==> src/rtl/seq_comparator_if.sv <==
// seq_comparator_if
//   Handshake and operand/result bundle for seq_comparator.
//   master : producer/consumer side (drives operands, in_valid, out_ready)
//   slave  : comparator side (drives in_ready, out_valid, eq, gt, lt)
// Signals
//   in_valid / in_ready   operand handshake
//   a, b [WIDTH]          operands
//   is_signed             1 = two's-complement compare, 0 = unsigned
//   out_valid / out_ready result handshake
//   eq, gt, lt            compare result
interface seq_comparator_if #(
  parameter int WIDTH = 32
);
  logic             in_valid;
  logic             in_ready;
  logic [WIDTH-1:0] a;
  logic [WIDTH-1:0] b;
  logic             is_signed;
  logic             out_valid;
  logic             out_ready;
  logic             eq;
  logic             gt;
  logic             lt;

  modport master (
    output in_valid, a, b, is_signed, out_ready,
    input  in_ready, out_valid, eq, gt, lt
  );

  modport slave (
    input  in_valid, a, b, is_signed, out_ready,
    output in_ready, out_valid, eq, gt, lt
  );
endinterface

==> src/rtl/seq_comparator.sv <==
// seq_comparator
//   Multi-cycle magnitude comparator. Two WIDTH-bit operands are compared
//   SLICE bits per clock, MSB slice first, producing eq/gt/lt.
//   Unsigned and two's-complement compares are supported.
// Ports
//   clock    in   rising-edge clock
//   reset_n  in   synchronous active-low reset
//   bus      slave modport of seq_comparator_if (operand/result handshakes)
// Parameters
//   WIDTH    operand width
//   SLICE    bits compared per cycle (WIDTH must be a multiple of SLICE)
// Build option
//   CMP_EARLY_EXIT_EN : when defined, RUN ends at the first differing slice
//                       instead of always walking all NSLICE slices.
module seq_comparator #(
  parameter int WIDTH = 32,
  parameter int SLICE = 2
) (
  input  logic              clock,
  input  logic              reset_n,
  seq_comparator_if.slave   bus
);

  localparam int NSLICE = WIDTH / SLICE;
  localparam int IDX_W  = (NSLICE > 1) ? $clog2(NSLICE) : 1;
  localparam logic [IDX_W-1:0] IDX_TOP = IDX_W'(NSLICE - 1);

  if ((SLICE < 1) || ((WIDTH % SLICE) != 0)) begin : g_slice_check
    $error("seq_comparator: WIDTH (%0d) must be a multiple of SLICE (%0d)", WIDTH, SLICE);
  end

  typedef enum logic [1:0] {
    S_IDLE = 2'd0,
    S_RUN  = 2'd1,
    S_DONE = 2'd2
  } state_t;

  // Extract slice i of v. In signed mode the operand MSB is inverted in the
  // top slice: this maps two's-complement order onto unsigned order, so the
  // same unsigned slice compare serves both modes.
  function automatic logic [SLICE-1:0] slice_at(
    input logic [WIDTH-1:0] v,
    input logic [IDX_W-1:0] i,
    input logic             sgn
  );
    logic [SLICE-1:0] s;
    s = SLICE'(v >> (int'(i) * SLICE));
    if (sgn && (i == IDX_TOP)) begin
      s[SLICE-1] = ~s[SLICE-1];
    end
    return s;
  endfunction

  // Control state (reset)
  state_t           state_q, state_d;
  logic [IDX_W-1:0] idx_q, idx_d;
  logic             eq_q, eq_d;
  logic             gt_q, gt_d;
  logic             lt_q, lt_d;

  // Datapath state (no reset; always written before use)
  logic [WIDTH-1:0] a_q, a_d;
  logic [WIDTH-1:0] b_q, b_d;
  logic             sgn_q, sgn_d;
  logic             eq_r_q, eq_r_d;
  logic             gt_r_q, gt_r_d;

  // Combinational slice step
  logic [SLICE-1:0] slice_a;
  logic [SLICE-1:0] slice_b;
  logic             step_eq;
  logic             step_gt;
  logic             finish;

  always_comb begin
    slice_a = slice_at(a_q, idx_q, sgn_q);
    slice_b = slice_at(b_q, idx_q, sgn_q);
    // Once a higher slice has decided (eq_r=0) the running result is frozen.
    if (eq_r_q) begin
      step_eq = (slice_a == slice_b);
      step_gt = (slice_a >  slice_b);
    end else begin
      step_eq = eq_r_q;
      step_gt = gt_r_q;
    end
  end

  always_comb begin
    state_d = state_q;
    idx_d   = idx_q;
    eq_d    = eq_q;
    gt_d    = gt_q;
    lt_d    = lt_q;
    a_d     = a_q;
    b_d     = b_q;
    sgn_d   = sgn_q;
    eq_r_d  = eq_r_q;
    gt_r_d  = gt_r_q;
    finish  = 1'b0;

    unique case (state_q)
      S_IDLE: begin
        if (bus.in_valid) begin
          a_d     = bus.a;
          b_d     = bus.b;
          sgn_d   = bus.is_signed;
          eq_r_d  = 1'b1;
          gt_r_d  = 1'b0;
          idx_d   = IDX_TOP;
          eq_d    = 1'b0;
          gt_d    = 1'b0;
          lt_d    = 1'b0;
          state_d = S_RUN;
        end
      end

      S_RUN: begin
        eq_r_d = step_eq;
        gt_r_d = step_gt;
`ifdef CMP_EARLY_EXIT_EN
        // Leave as soon as this slice decides the outcome.
        finish = (idx_q == '0) || (eq_r_q && !step_eq);
`else
        finish = (idx_q == '0);
`endif
        if (finish) begin
          eq_d    = step_eq;
          gt_d    = step_gt;
          lt_d    = !step_eq && !step_gt;
          state_d = S_DONE;
        end else begin
          idx_d = idx_q - 1'b1;
        end
      end

      S_DONE: begin
        // Result stays on eq/gt/lt until the next operand accept.
        if (bus.out_ready) begin
          state_d = S_IDLE;
        end
      end

      default: begin
        state_d = S_IDLE;
      end
    endcase
  end

  always_ff @(posedge clock) begin
    if (!reset_n) begin
      state_q <= S_IDLE;
      idx_q   <= IDX_TOP;
      eq_q    <= 1'b0;
      gt_q    <= 1'b0;
      lt_q    <= 1'b0;
    end else begin
      state_q <= state_d;
      idx_q   <= idx_d;
      eq_q    <= eq_d;
      gt_q    <= gt_d;
      lt_q    <= lt_d;
    end
  end

  always_ff @(posedge clock) begin
    a_q    <= a_d;
    b_q    <= b_d;
    sgn_q  <= sgn_d;
    eq_r_q <= eq_r_d;
    gt_r_q <= gt_r_d;
  end

  assign bus.in_ready  = (state_q == S_IDLE);
  assign bus.out_valid = (state_q == S_DONE);
  assign bus.eq        = eq_q;
  assign bus.gt        = gt_q;
  assign bus.lt        = lt_q;

endmodule
==> src/flat_wrapper.sv <==
// flat-port wrapper written by rule: the top's interface ports become plain ports
module seq_comparator_flat 
#(
  parameter int WIDTH = 32,
  parameter int SLICE = 2
)
  (clock, reset_n, bus_in_valid, bus_a, bus_b, bus_is_signed, bus_out_ready, bus_in_ready, bus_out_valid, bus_eq, bus_gt, bus_lt);
  seq_comparator_if #(.WIDTH(WIDTH)) bus_i ();
  input  logic clock;
  input  logic reset_n;
  input wire logic [$bits(bus_i.in_valid)-1:0] bus_in_valid;
  input wire logic [$bits(bus_i.a)-1:0] bus_a;
  input wire logic [$bits(bus_i.b)-1:0] bus_b;
  input wire logic [$bits(bus_i.is_signed)-1:0] bus_is_signed;
  input wire logic [$bits(bus_i.out_ready)-1:0] bus_out_ready;
  output wire logic [$bits(bus_i.in_ready)-1:0] bus_in_ready;
  output wire logic [$bits(bus_i.out_valid)-1:0] bus_out_valid;
  output wire logic [$bits(bus_i.eq)-1:0] bus_eq;
  output wire logic [$bits(bus_i.gt)-1:0] bus_gt;
  output wire logic [$bits(bus_i.lt)-1:0] bus_lt;
  assign bus_i.in_valid = bus_in_valid;
  assign bus_i.a = bus_a;
  assign bus_i.b = bus_b;
  assign bus_i.is_signed = bus_is_signed;
  assign bus_i.out_ready = bus_out_ready;
  assign bus_in_ready = bus_i.in_ready;
  assign bus_out_valid = bus_i.out_valid;
  assign bus_eq = bus_i.eq;
  assign bus_gt = bus_i.gt;
  assign bus_lt = bus_i.lt;
  seq_comparator #(.WIDTH(WIDTH), .SLICE(SLICE)) u_core (.clock(clock), .reset_n(reset_n), .bus(bus_i));
endmodule
==> config.mk <==
export PLATFORM = ihp-sg13g2
export DESIGN_NAME = seq_comparator_flat
export DESIGN_NICKNAME = d
export VERILOG_FILES = /design/src/rtl/seq_comparator_if.sv /design/src/rtl/seq_comparator.sv /design/src/flat_wrapper.sv
export SDC_FILE = /design/constraint.sdc
export NUM_CORES = 1
export LEC_CHECK = 0
export ABC_AREA = 1
export BUFFER_PORTS_ARGS = -buffer_cell sg13g2_buf_2
export CAP_MARGIN = 20
export CELL_PAD_IN_SITES_DETAIL_PLACEMENT = 1
export CELL_PAD_IN_SITES_GLOBAL_PLACEMENT = 1
export CORE_MARGIN = 20
export CORE_UTILIZATION = 45
export DETAILED_ROUTE_END_ITERATION = 8
export PLACE_DENSITY = 0.81
export SLEW_MARGIN = 10
export SYNTH_ARGS = -nofsm -noshare
export SYNTH_HDL_FRONTEND = slang
export SYNTH_SLANG_ARGS = --single-unit
==> constraint.sdc <==
create_clock -name clock -period 1.7 [get_ports clock]
set_input_delay 0.255 -clock clock [delete_from_list [all_inputs] [get_ports clock]]
set_output_delay 0.255 -clock clock [all_outputs]
set_load 0.1 [all_outputs]
==> key figures, run 1 <==
Global route
  – Pin count of the biggest net entering global routing: 17
  – First-pass GRT wire length: 22280 µm
  – Total grt overflow: 0
  – Overall fraction of global-route tracks in use: 0.07425
  – Number of global-route vias before repair: about 3300
  – Initial antenna violation count: 0

Clock network
  – TritonCTS clock tree: done
  – Clock transition time at the flip-flop clock pins of the worst setup and hold paths: 0.03 ns
  – H-Tree Level Count: 4
  – CTS hold repair buffers: 0
  – Maximum buffer depth of the clock tree: 2
  – Buffer type at the clock tree root: sg13g2_buf_4
  – Source-to-sink clock delay at the later pin of the worst-skew pair: 0.33 ns
  – Clock tree sinks: 76
  – CTS Buf Count: 17

Power and ir drop
  – Share of total power consumed by net switching: 0.2103
  – Pwr Density: 583.4 nW/µm²
  – Power consumption: 4.965 mW
  – Int Pwr: 3.920 mW
  – Switch Pwr: 1.044 mW
  – Peak VDD IR: 0.01074 V
  – P_leak: 393.2 nW
  – Seq pwr share: 0.592
  – Clock power frac: 0.238
  – Proportion of power drawn by combinational gates: 0.169

Worst setup path
  – Crit. End Element: flip-flop
  – Maximum fanout along the worst path: 6
  – Crit path launch type: flip-flop
  – Required time of the critical path: 1.92 ns
  – Worst R2R Setup Slack: ~0.18 ns
  – Worst EP arrival: around 1.7 ns
  – Crit Path Category: flip-flop to flip-flop

Logic synthesis
  – Post-synth top area cell: sg13g2_dfrbpq_1
  – Warnings, synthesis: 1
  – Cells taking the most area after synthesis: sg13g2_dfrbpq_1, sg13g2_mux2_1, sg13g2_nand2_1, sg13g2_a21oi_1, sg13g2_nor2_1
  – Post-synthesis average cell area: 17.92 µm²
  – Portion of synthesized cell area occupied by the leading cell type: 0.5383
  – Combinational family with the most area after synthesis: simple AND/OR/NAND/NOR gates
  – Cell count after synthesis: 386
  – Sequential area share after synthesis: 0.5383
  – Post-synthesis register bit count: 76
  – Cell variety after synth: 25
  – Synthesized-area fraction occupied by and/or/nand/nor cells: 0.1779
  – Multiplexer share of the synthesized area: 0.1338
  – Post-Syn Area: 6916 µm²
  – Fraction of the mapped netlist area in compound gates: 0.08680
  – XOR/XNOR share of the synthesized area: 0

STA
  – Sum Neg Setup Slack: 0 ns
  – Total count of hold-check failures in the final report: 0
  – Number of max-slew violations in the final report: 0
  – Worst clock skew: 0.006608 ns
  – Final Cycle Share: 0.8949
  – Worst-case headroom to the max-slew limit: 0.9139
  – Timing-limited maximum frequency: around 660 MHz
  – Minimum period implied by the final worst setup slack: ~1.5 ns
  – Pins over their fanout limit: 1
  – RSZ-0062 raised after global routing: false
  – Final setup violating endpoints: 0
  – Post-route worst setup slack: between 0.15 and 0.2 ns
  – Actual slew at the worst max-slew pin: roughly 0.22 ns
  – Hold Worst Slack: slightly above 0.1 ns

Detailed routing
  – Metal3 wire length: 5860 µm
  – Number of vias per cell: about 5.2
  – Top Metal Used: Metal4
  – Via count: 2961
  – Initial drt markers: 135
  – Sum of routed wire length over all layers: 14060 µm
  – Sum of routed wire segments on Metal2: 8066 µm
  – Mean routed wirelength per cell: 24.80 µm
  – Antenna Violating Nets Remaining: 0
  – Metal4 WL post-DR: 135 µm
  – Number of detailed-routing iterations run before antenna repair: 4
  – Post-detailed-route DRC marker count: 0

Finish
  – Leading cell types in the layout, fill and taps excluded: sg13g2_buf_2, sg13g2_dfrbpq_1, sg13g2_tiehi
  – Area added between synthesis and finish: 23.03%
  – Share of layout cells above drive strength 1: 0.2187
  – Layout net count: 634
  – Leading cell type in the layout, fill and taps excluded: sg13g2_buf_2
  – Antenna diode instance count: 0

Floorplanning
  – Area of the die: 26890 µm²
  – Floorplan core area: 14920 µm²
  – Starting Density: 0.4635
  – Vert. Die Dim: 164.0 µm
  – Number of placement rows: 32
  – X dimension of the die: 164.0 µm
  – Num tapcells: 0
  – I/O pin total: 74

Place
  – Half-perimeter wire length of the detailed placement result: 11480 µm
  – Pre-CTS setup slack: 0.1416 ns
  – Routability congestion estimate: 0.5089
  – Buffers on Ports: 73

Worst hold path
  – Worst hold path type: input pin to flip-flop

Run status
  – Failing checks: fanout limit
  – Result of the run: complete, but fails checks

Flow run
  – Count of max-cap constraint violations: 0
[metal layers]
layer | up-vias | track usage
Metal5 | - | 0
Metal4 | 0 | 0
Metal3 | 20 | 0.1117
Metal2 | 1311 | 0.1951
Metal1 | 1630 | -
[power groups by stage]
stage          sequential, mW  combinational (mW)  clock, mW
2_1_floorplan            2.94               0.626          0
3_5_place_dp             2.97               0.836          0
3_3_place_gp             2.97               0.805          0
5_1_grt                  2.97               0.932       1.29
4_1_cts                  2.95               0.843       1.22
6_report                 2.94               0.841       1.18
[worst max-delay path, cell delays in order (launching register included)]
cell             delay [ns]
sg13g2_dfrbpq_1        0.25
sg13g2_buf_1           0.16
sg13g2_nand2_1         0.12
sg13g2_nor3_2          0.20
sg13g2_inv_1           0.13
sg13g2_nand3_1         0.09
sg13g2_nand2_2         0.06
sg13g2_nand2_2         0.03
sg13g2_nand2_2         0.06
sg13g2_nor2_2          0.07
sg13g2_nand2_2         0.06
sg13g2_nor2b_1         0.08
sg13g2_nor2b_1         0.05
sg13g2_nor2b_1         0.03
[stage by stage]
step / cell area (µm²) / std cells / util
floorplan: 7461 / 461 / -
global placement: 8094 / 546 / 0.5424
detailed placement: 8094 / 546 / 0.5424
CTS: 8508 / 567 / 0.5702
global route: 8510 / 567 / 0.5703
finish: 8510 / 567 / 0.5703
[synth_stat cells (all sizes together)]
library cell and n:
dfrbpq 76, nand2 66, a22oi 6, inv 33
nor3 2, nor2 38, a21oi 37, o21ai 19
nand2b 10, mux2 51, buf 16, nand3 23
tiehi 1, nor2b 8
[sequential cells by signal, indices dropped and copies added, names as in the netlist]
signal / cells
u_core.state_q: 2
u_core.b_q: 32
u_core.bus.lt: 1
u_core.sgn_q: 1
u_core.bus.gt: 1
u_core.bus.eq: 1
u_core.a_q: 32
u_core.eq_r_q: 1
u_core.idx_q: 4
u_core.gt_r_q: 1
[cell type report]
| cell class | instances | area, µm² |
|---|---|---|
| fillers | 1008 | 6412 |
| clock buffers | 17 | 391.9 |
| inverters | 33 | 192.3 |
| flip-flops and latches | 76 | 3723 |
| tie cells | 76 | 551.6 |
| multi-input cells | 260 | 2756 |
| repair buffers | 101 | 872.7 |
| clock inverters | 4 | 21.77 |
[worst paths after layout]
kind | start | end | cells after the start
setup reg to reg | u_core.idx_q[1]$_SDFFE_PN1P_ | u_core.bus.lt$_SDFFE_PN0P_ | 13
hold / removal | bus_b[6] | u_core.b_q[6]$_DFFE_PP_ | 3
setup / recovery | u_core.idx_q[1]$_SDFFE_PN1P_ | u_core.bus.lt$_SDFFE_PN0P_ | 13
hold reg to reg | u_core.b_q[30]$_DFFE_PP_ | u_core.b_q[30]$_DFFE_PP_ | 2
[cells by family after synthesis]
group	Yosys count
AOI/OAI and AO/OA	62
and+or+nand+nor	147
muxes	51
buffers and inverters	49
DFF	76
other	1
[repair_timing]
action	CTS	global route
setup buffers	0	0
endpoints found under the setup margin	0	3
gates resized for setup	0	1
Note: power is estimated with default switching activity, not from simulation.
==> run 2: changes to the inputs <==
CORE_UTILIZATION = 46   (was 45)
CTS_BUF_LIST = sg13g2_buf_8   (was not set)
PLACE_DENSITY = 0.83   (was 0.81)
==> run 2 against run 1 <==
  * The flow still finishes with violations (fanout limit)
  * Routed wire length is 0.26% lower
  * First-iteration DRC count is 16% lower
  * Clock power hardly changed
  * Utilization is 2.4 points higher
  * Die area is 1.6% lower
  * Total power is 0.49% higher
  * Via count is 0.64% lower
  * Fmax is 2.2% lower
  * Register-to-register slack worse by 0.03 ns
  * Critical endpoint is now u_core.bus.gt$_SDFFE_PN0P_
  * Largest cell class unchanged
==> key figures, run 2 (same netlist as run 1, synthesis figures left out) <==
Run status
  – Result of the run: complete, but fails checks
  – Failing checks: fanout limit

STA
  – Final setup violating endpoints: 0 (unchanged)
  – Number of max-slew violations in the final report: 0 (unchanged)
  – Sum Neg Setup Slack: 0 ns (unchanged)
  – Total count of hold-check failures in the final report: 0 (unchanged)
  – Minimum period implied by the final worst setup slack: 1.556 ns (+0.03417 ns)
  – Worst-case headroom to the max-slew limit: 0.8956 (-0.01834)
  – Actual slew at the worst max-slew pin: 0.2618 ns (+0.04599 ns)
  – Pins over their fanout limit: 1 (unchanged)
  – Worst clock skew: 0.002686 ns (-0.003922 ns)
  – Final Cycle Share: 0.9150 (+0.02010)
  – RSZ-0062 raised after global routing: false
  – Timing-limited maximum frequency: 642.9 MHz (-2.2%)

Floorplanning
  – I/O pin total: 74 (unchanged)
  – Area of the die: 26450 µm² (-1.6%)
  – Floorplan core area: 14340 µm² (-3.9%)
  – Starting Density: 0.4822 (+0.01871)
  – Num tapcells: 0 (unchanged)
  – Vert. Die Dim: 162.6 µm (-0.83%)
  – Number of placement rows: 31 (-3.1%)
  – X dimension of the die: 162.6 µm (-0.83%)

Worst setup path
  – Library cell contributing the largest single delay on the critical path: sg13g2_dfrbpq_1
  – Maximum fanout along the worst path: 8 (+2)
  – Family with the most delay on the worst path: simple AND/OR/NAND/NOR gates
  – Longest individual stage delay on the worst path: 0.25 ns (about the same)
  – Crit-path most repeated cell: sg13g2_nand2_1
  – Worst EP arrival: 1.65 ns (-0.09 ns)
  – CP cell instances: buf_1 > nand2_1 > nor3_2 > inv_1 > nand3_1 > nand2_2 > a21oi_2 > nand2_2 > nand2_1 > nand2_1 > a21oi_1
  – Crit Path Category: flip-flop to flip-flop
  – Required time of the critical path: 1.80 ns (-0.12 ns)
  – Crit. End Element: flip-flop
  – Worst Path Buf+Inv: 2 (unchanged)
  – Crit path launch type: flip-flop

Clock network
  – Clock transition time at the flip-flop clock pins of the worst setup and hold paths: 0.03 ns (about the same)
  – Maximum buffer depth of the clock tree: 2 (unchanged)
  – Buffer type at the clock tree root: sg13g2_buf_8
  – Clock tree sinks: 76 (unchanged)
  – H-Tree Level Count: 4 (unchanged)
  – TritonCTS clock tree: done
  – Source-to-sink clock delay at the later pin of the worst-skew pair: 0.22 ns (-0.11 ns)
  – CTS Buf Count: 17 (unchanged)
  – CTS hold repair buffers: 0 (unchanged)

Power and ir drop
  – Proportion of power drawn by combinational gates: 0.169 (about the same)
  – Clock power frac: 0.242 (+0.004)
  – Int Pwr: 3.942 mW (+0.57%)
  – Seq pwr share: 0.589 (-0.003)
  – Switch Pwr: 1.046 mW (+0.19%)
  – Peak VDD IR: 0.007758 V (-28%)
  – Pwr Density: 585.3 nW/µm² (+0.32%)
  – Share of total power consumed by net switching: 0.2097 (-0.0006169)
  – P_leak: 358.6 nW (-8.8%)

Global route
  – Number of global-route vias before repair: 3310 (-0.12%)
  – Total grt overflow: 0 (unchanged)
  – Initial antenna violation count: 0 (unchanged)
  – First-pass GRT wire length: 21900 µm (-1.7%)
  – Pin count of the biggest net entering global routing: 17 (unchanged)
  – Overall fraction of global-route tracks in use: 0.07418 (about the same)

Detailed routing
  – Mean routed wirelength per cell: 24.83 µm (about the same)
  – Initial drt markers: 114 (-16%)
  – Number of detailed-routing iterations run before antenna repair: 4 (unchanged)
  – Via count: 2942 (-0.64%)
  – Metal3 wire length: 5873 µm (+0.22%)
  – Metal4 WL post-DR: 301 µm (+120%)
  – Post-detailed-route DRC marker count: 0 (unchanged)
  – Sum of routed wire length over all layers: 14030 µm (-0.26%)
  – Antenna Violating Nets Remaining: 0 (unchanged)
  – Sum of routed wire segments on Metal2: 7852 µm (-2.7%)
  – Number of vias per cell: 5.207 (-0.29%)

Finish
  – Area added between synthesis and finish: 23.24%
  – Registers with the most flip-flops: u_core.a_q (32), u_core.b_q (32), u_core.idx_q (4)
  – Leading cell types in the layout, fill and taps excluded: sg13g2_buf_2, sg13g2_tiehi, sg13g2_dfrbpq_1
  – Final design instance area without fill: 8524 µm² (+0.17%)
  – Leading cell type in the layout, fill and taps excluded: sg13g2_buf_2
  – Fillers: 950 (-5.8%)
  – Share of layout cells above drive strength 1: 0.2319 (+0.01316)
  – Area used by multi-input combinational logic: 2767 µm² (+0.40%)
  – Area occupied by registers: 3725 µm² (about the same)
  – Layout net count: 632 (-0.32%)
  – Antenna diode instance count: 0 (unchanged)

Place
  – Cell area reported after detailed placement: 8085 µm² (-0.11%)
  – Half-perimeter wire length of the detailed placement result: 11360 µm (-1.1%)
  – Routability congestion estimate: 0.5171 (+1.6%)
  – Buffers on Ports: 73 (unchanged)

Worst hold path
  – Worst hold path type: input pin to flip-flop

Flow run
  – Count of max-cap constraint violations: 0 (unchanged)
[run 2: cell types whose count changed in the layout (fill, tap and decap cells not counted)]
cell,delta
sg13g2_buf_1,-6
sg13g2_buf_2,+4
sg13g2_buf_4,-1
sg13g2_buf_8,+1
sg13g2_dfrbpq_1,-1
sg13g2_dfrbpq_2,+1
sg13g2_nand2_1,-1
sg13g2_nand2_2,+1
sg13g2_nor3_1,-1
sg13g2_nor3_2,+1
[run 2: what timing repair did]
item,CTS,global route
setup buffers,0,0
gates resized for setup,0,5
endpoints found under the setup margin,0,4
[run 2: final cells by class]
type                            instances  area share
Sequential cell                        76      0.4370
Multi-Input combinational cell        260      0.3246
Timing Repair Buffer                   99      0.1015
Tie cell                               76     0.06471
Clock buffer                           17     0.04704
Inverter                               33     0.02256
Clock inverter                          4    0.002554
[run 2: metrics by stage]
step	hold WS [ns]	std cells	total power, mW	utilization	setup slack, ns
final	0.2078	565	4.989	0.5943	0.1445
after global routing	0.2094	565	5.183	0.5943	0.0005066
after global placement	0.2872	544	3.754	0.5637	0.1954
after CTS	0.1998	565	5.010	0.5932	0.07959
after detailed placement	0.2919	544	3.794	0.5637	0.1362
after floorplan	0.2688	461	3.566	-	0.1369
[run 2: worst register-to-register path: cells and delay by family (launching register included)]
family                 cells  stage delay (ns)
buffers and inverters      2             0.35
flip-flops                 1             0.25
AO/OA/AOI/OAI              2             0.20
AND/OR/NAND/NOR            7             0.65
[run 2: worst paths after layout]
kind,startpoint,end,slack [ns],depth (start not counted)
worst max-delay path,u_core.idx_q[1]$_SDFFE_PN1P_,u_core.bus.gt$_SDFFE_PN0P_,0.14,11
worst min-delay path,bus_a[31],u_core.a_q[31]$_DFFE_PP_,0.21,3
worst max register to register,u_core.idx_q[1]$_SDFFE_PN1P_,u_core.bus.gt$_SDFFE_PN0P_,0.14,11
worst min register to register,u_core.b_q[6]$_DFFE_PP_,u_core.b_q[6]$_DFFE_PP_,0.30,2
[run 2: layer usage]
metal,part of all wire,GRT usage,up-vias
Metal2,0.56,0.1902,1282
Metal4,0.021,0.001561,0
Metal1,-,-,1618
Metal3,0.42,0.1141,42
Metal5,0,0,-
[run 2: power groups by stage]
stage	Clock (mW)	Sequential, mW	Combinational [mW]
after floorplan	0	2.94	0.626
after global placement	0	2.96	0.799
after detailed placement	0	2.96	0.829
after CTS	1.23	2.95	0.837
after global routing	1.28	2.97	0.931
final	1.21	2.94	0.843
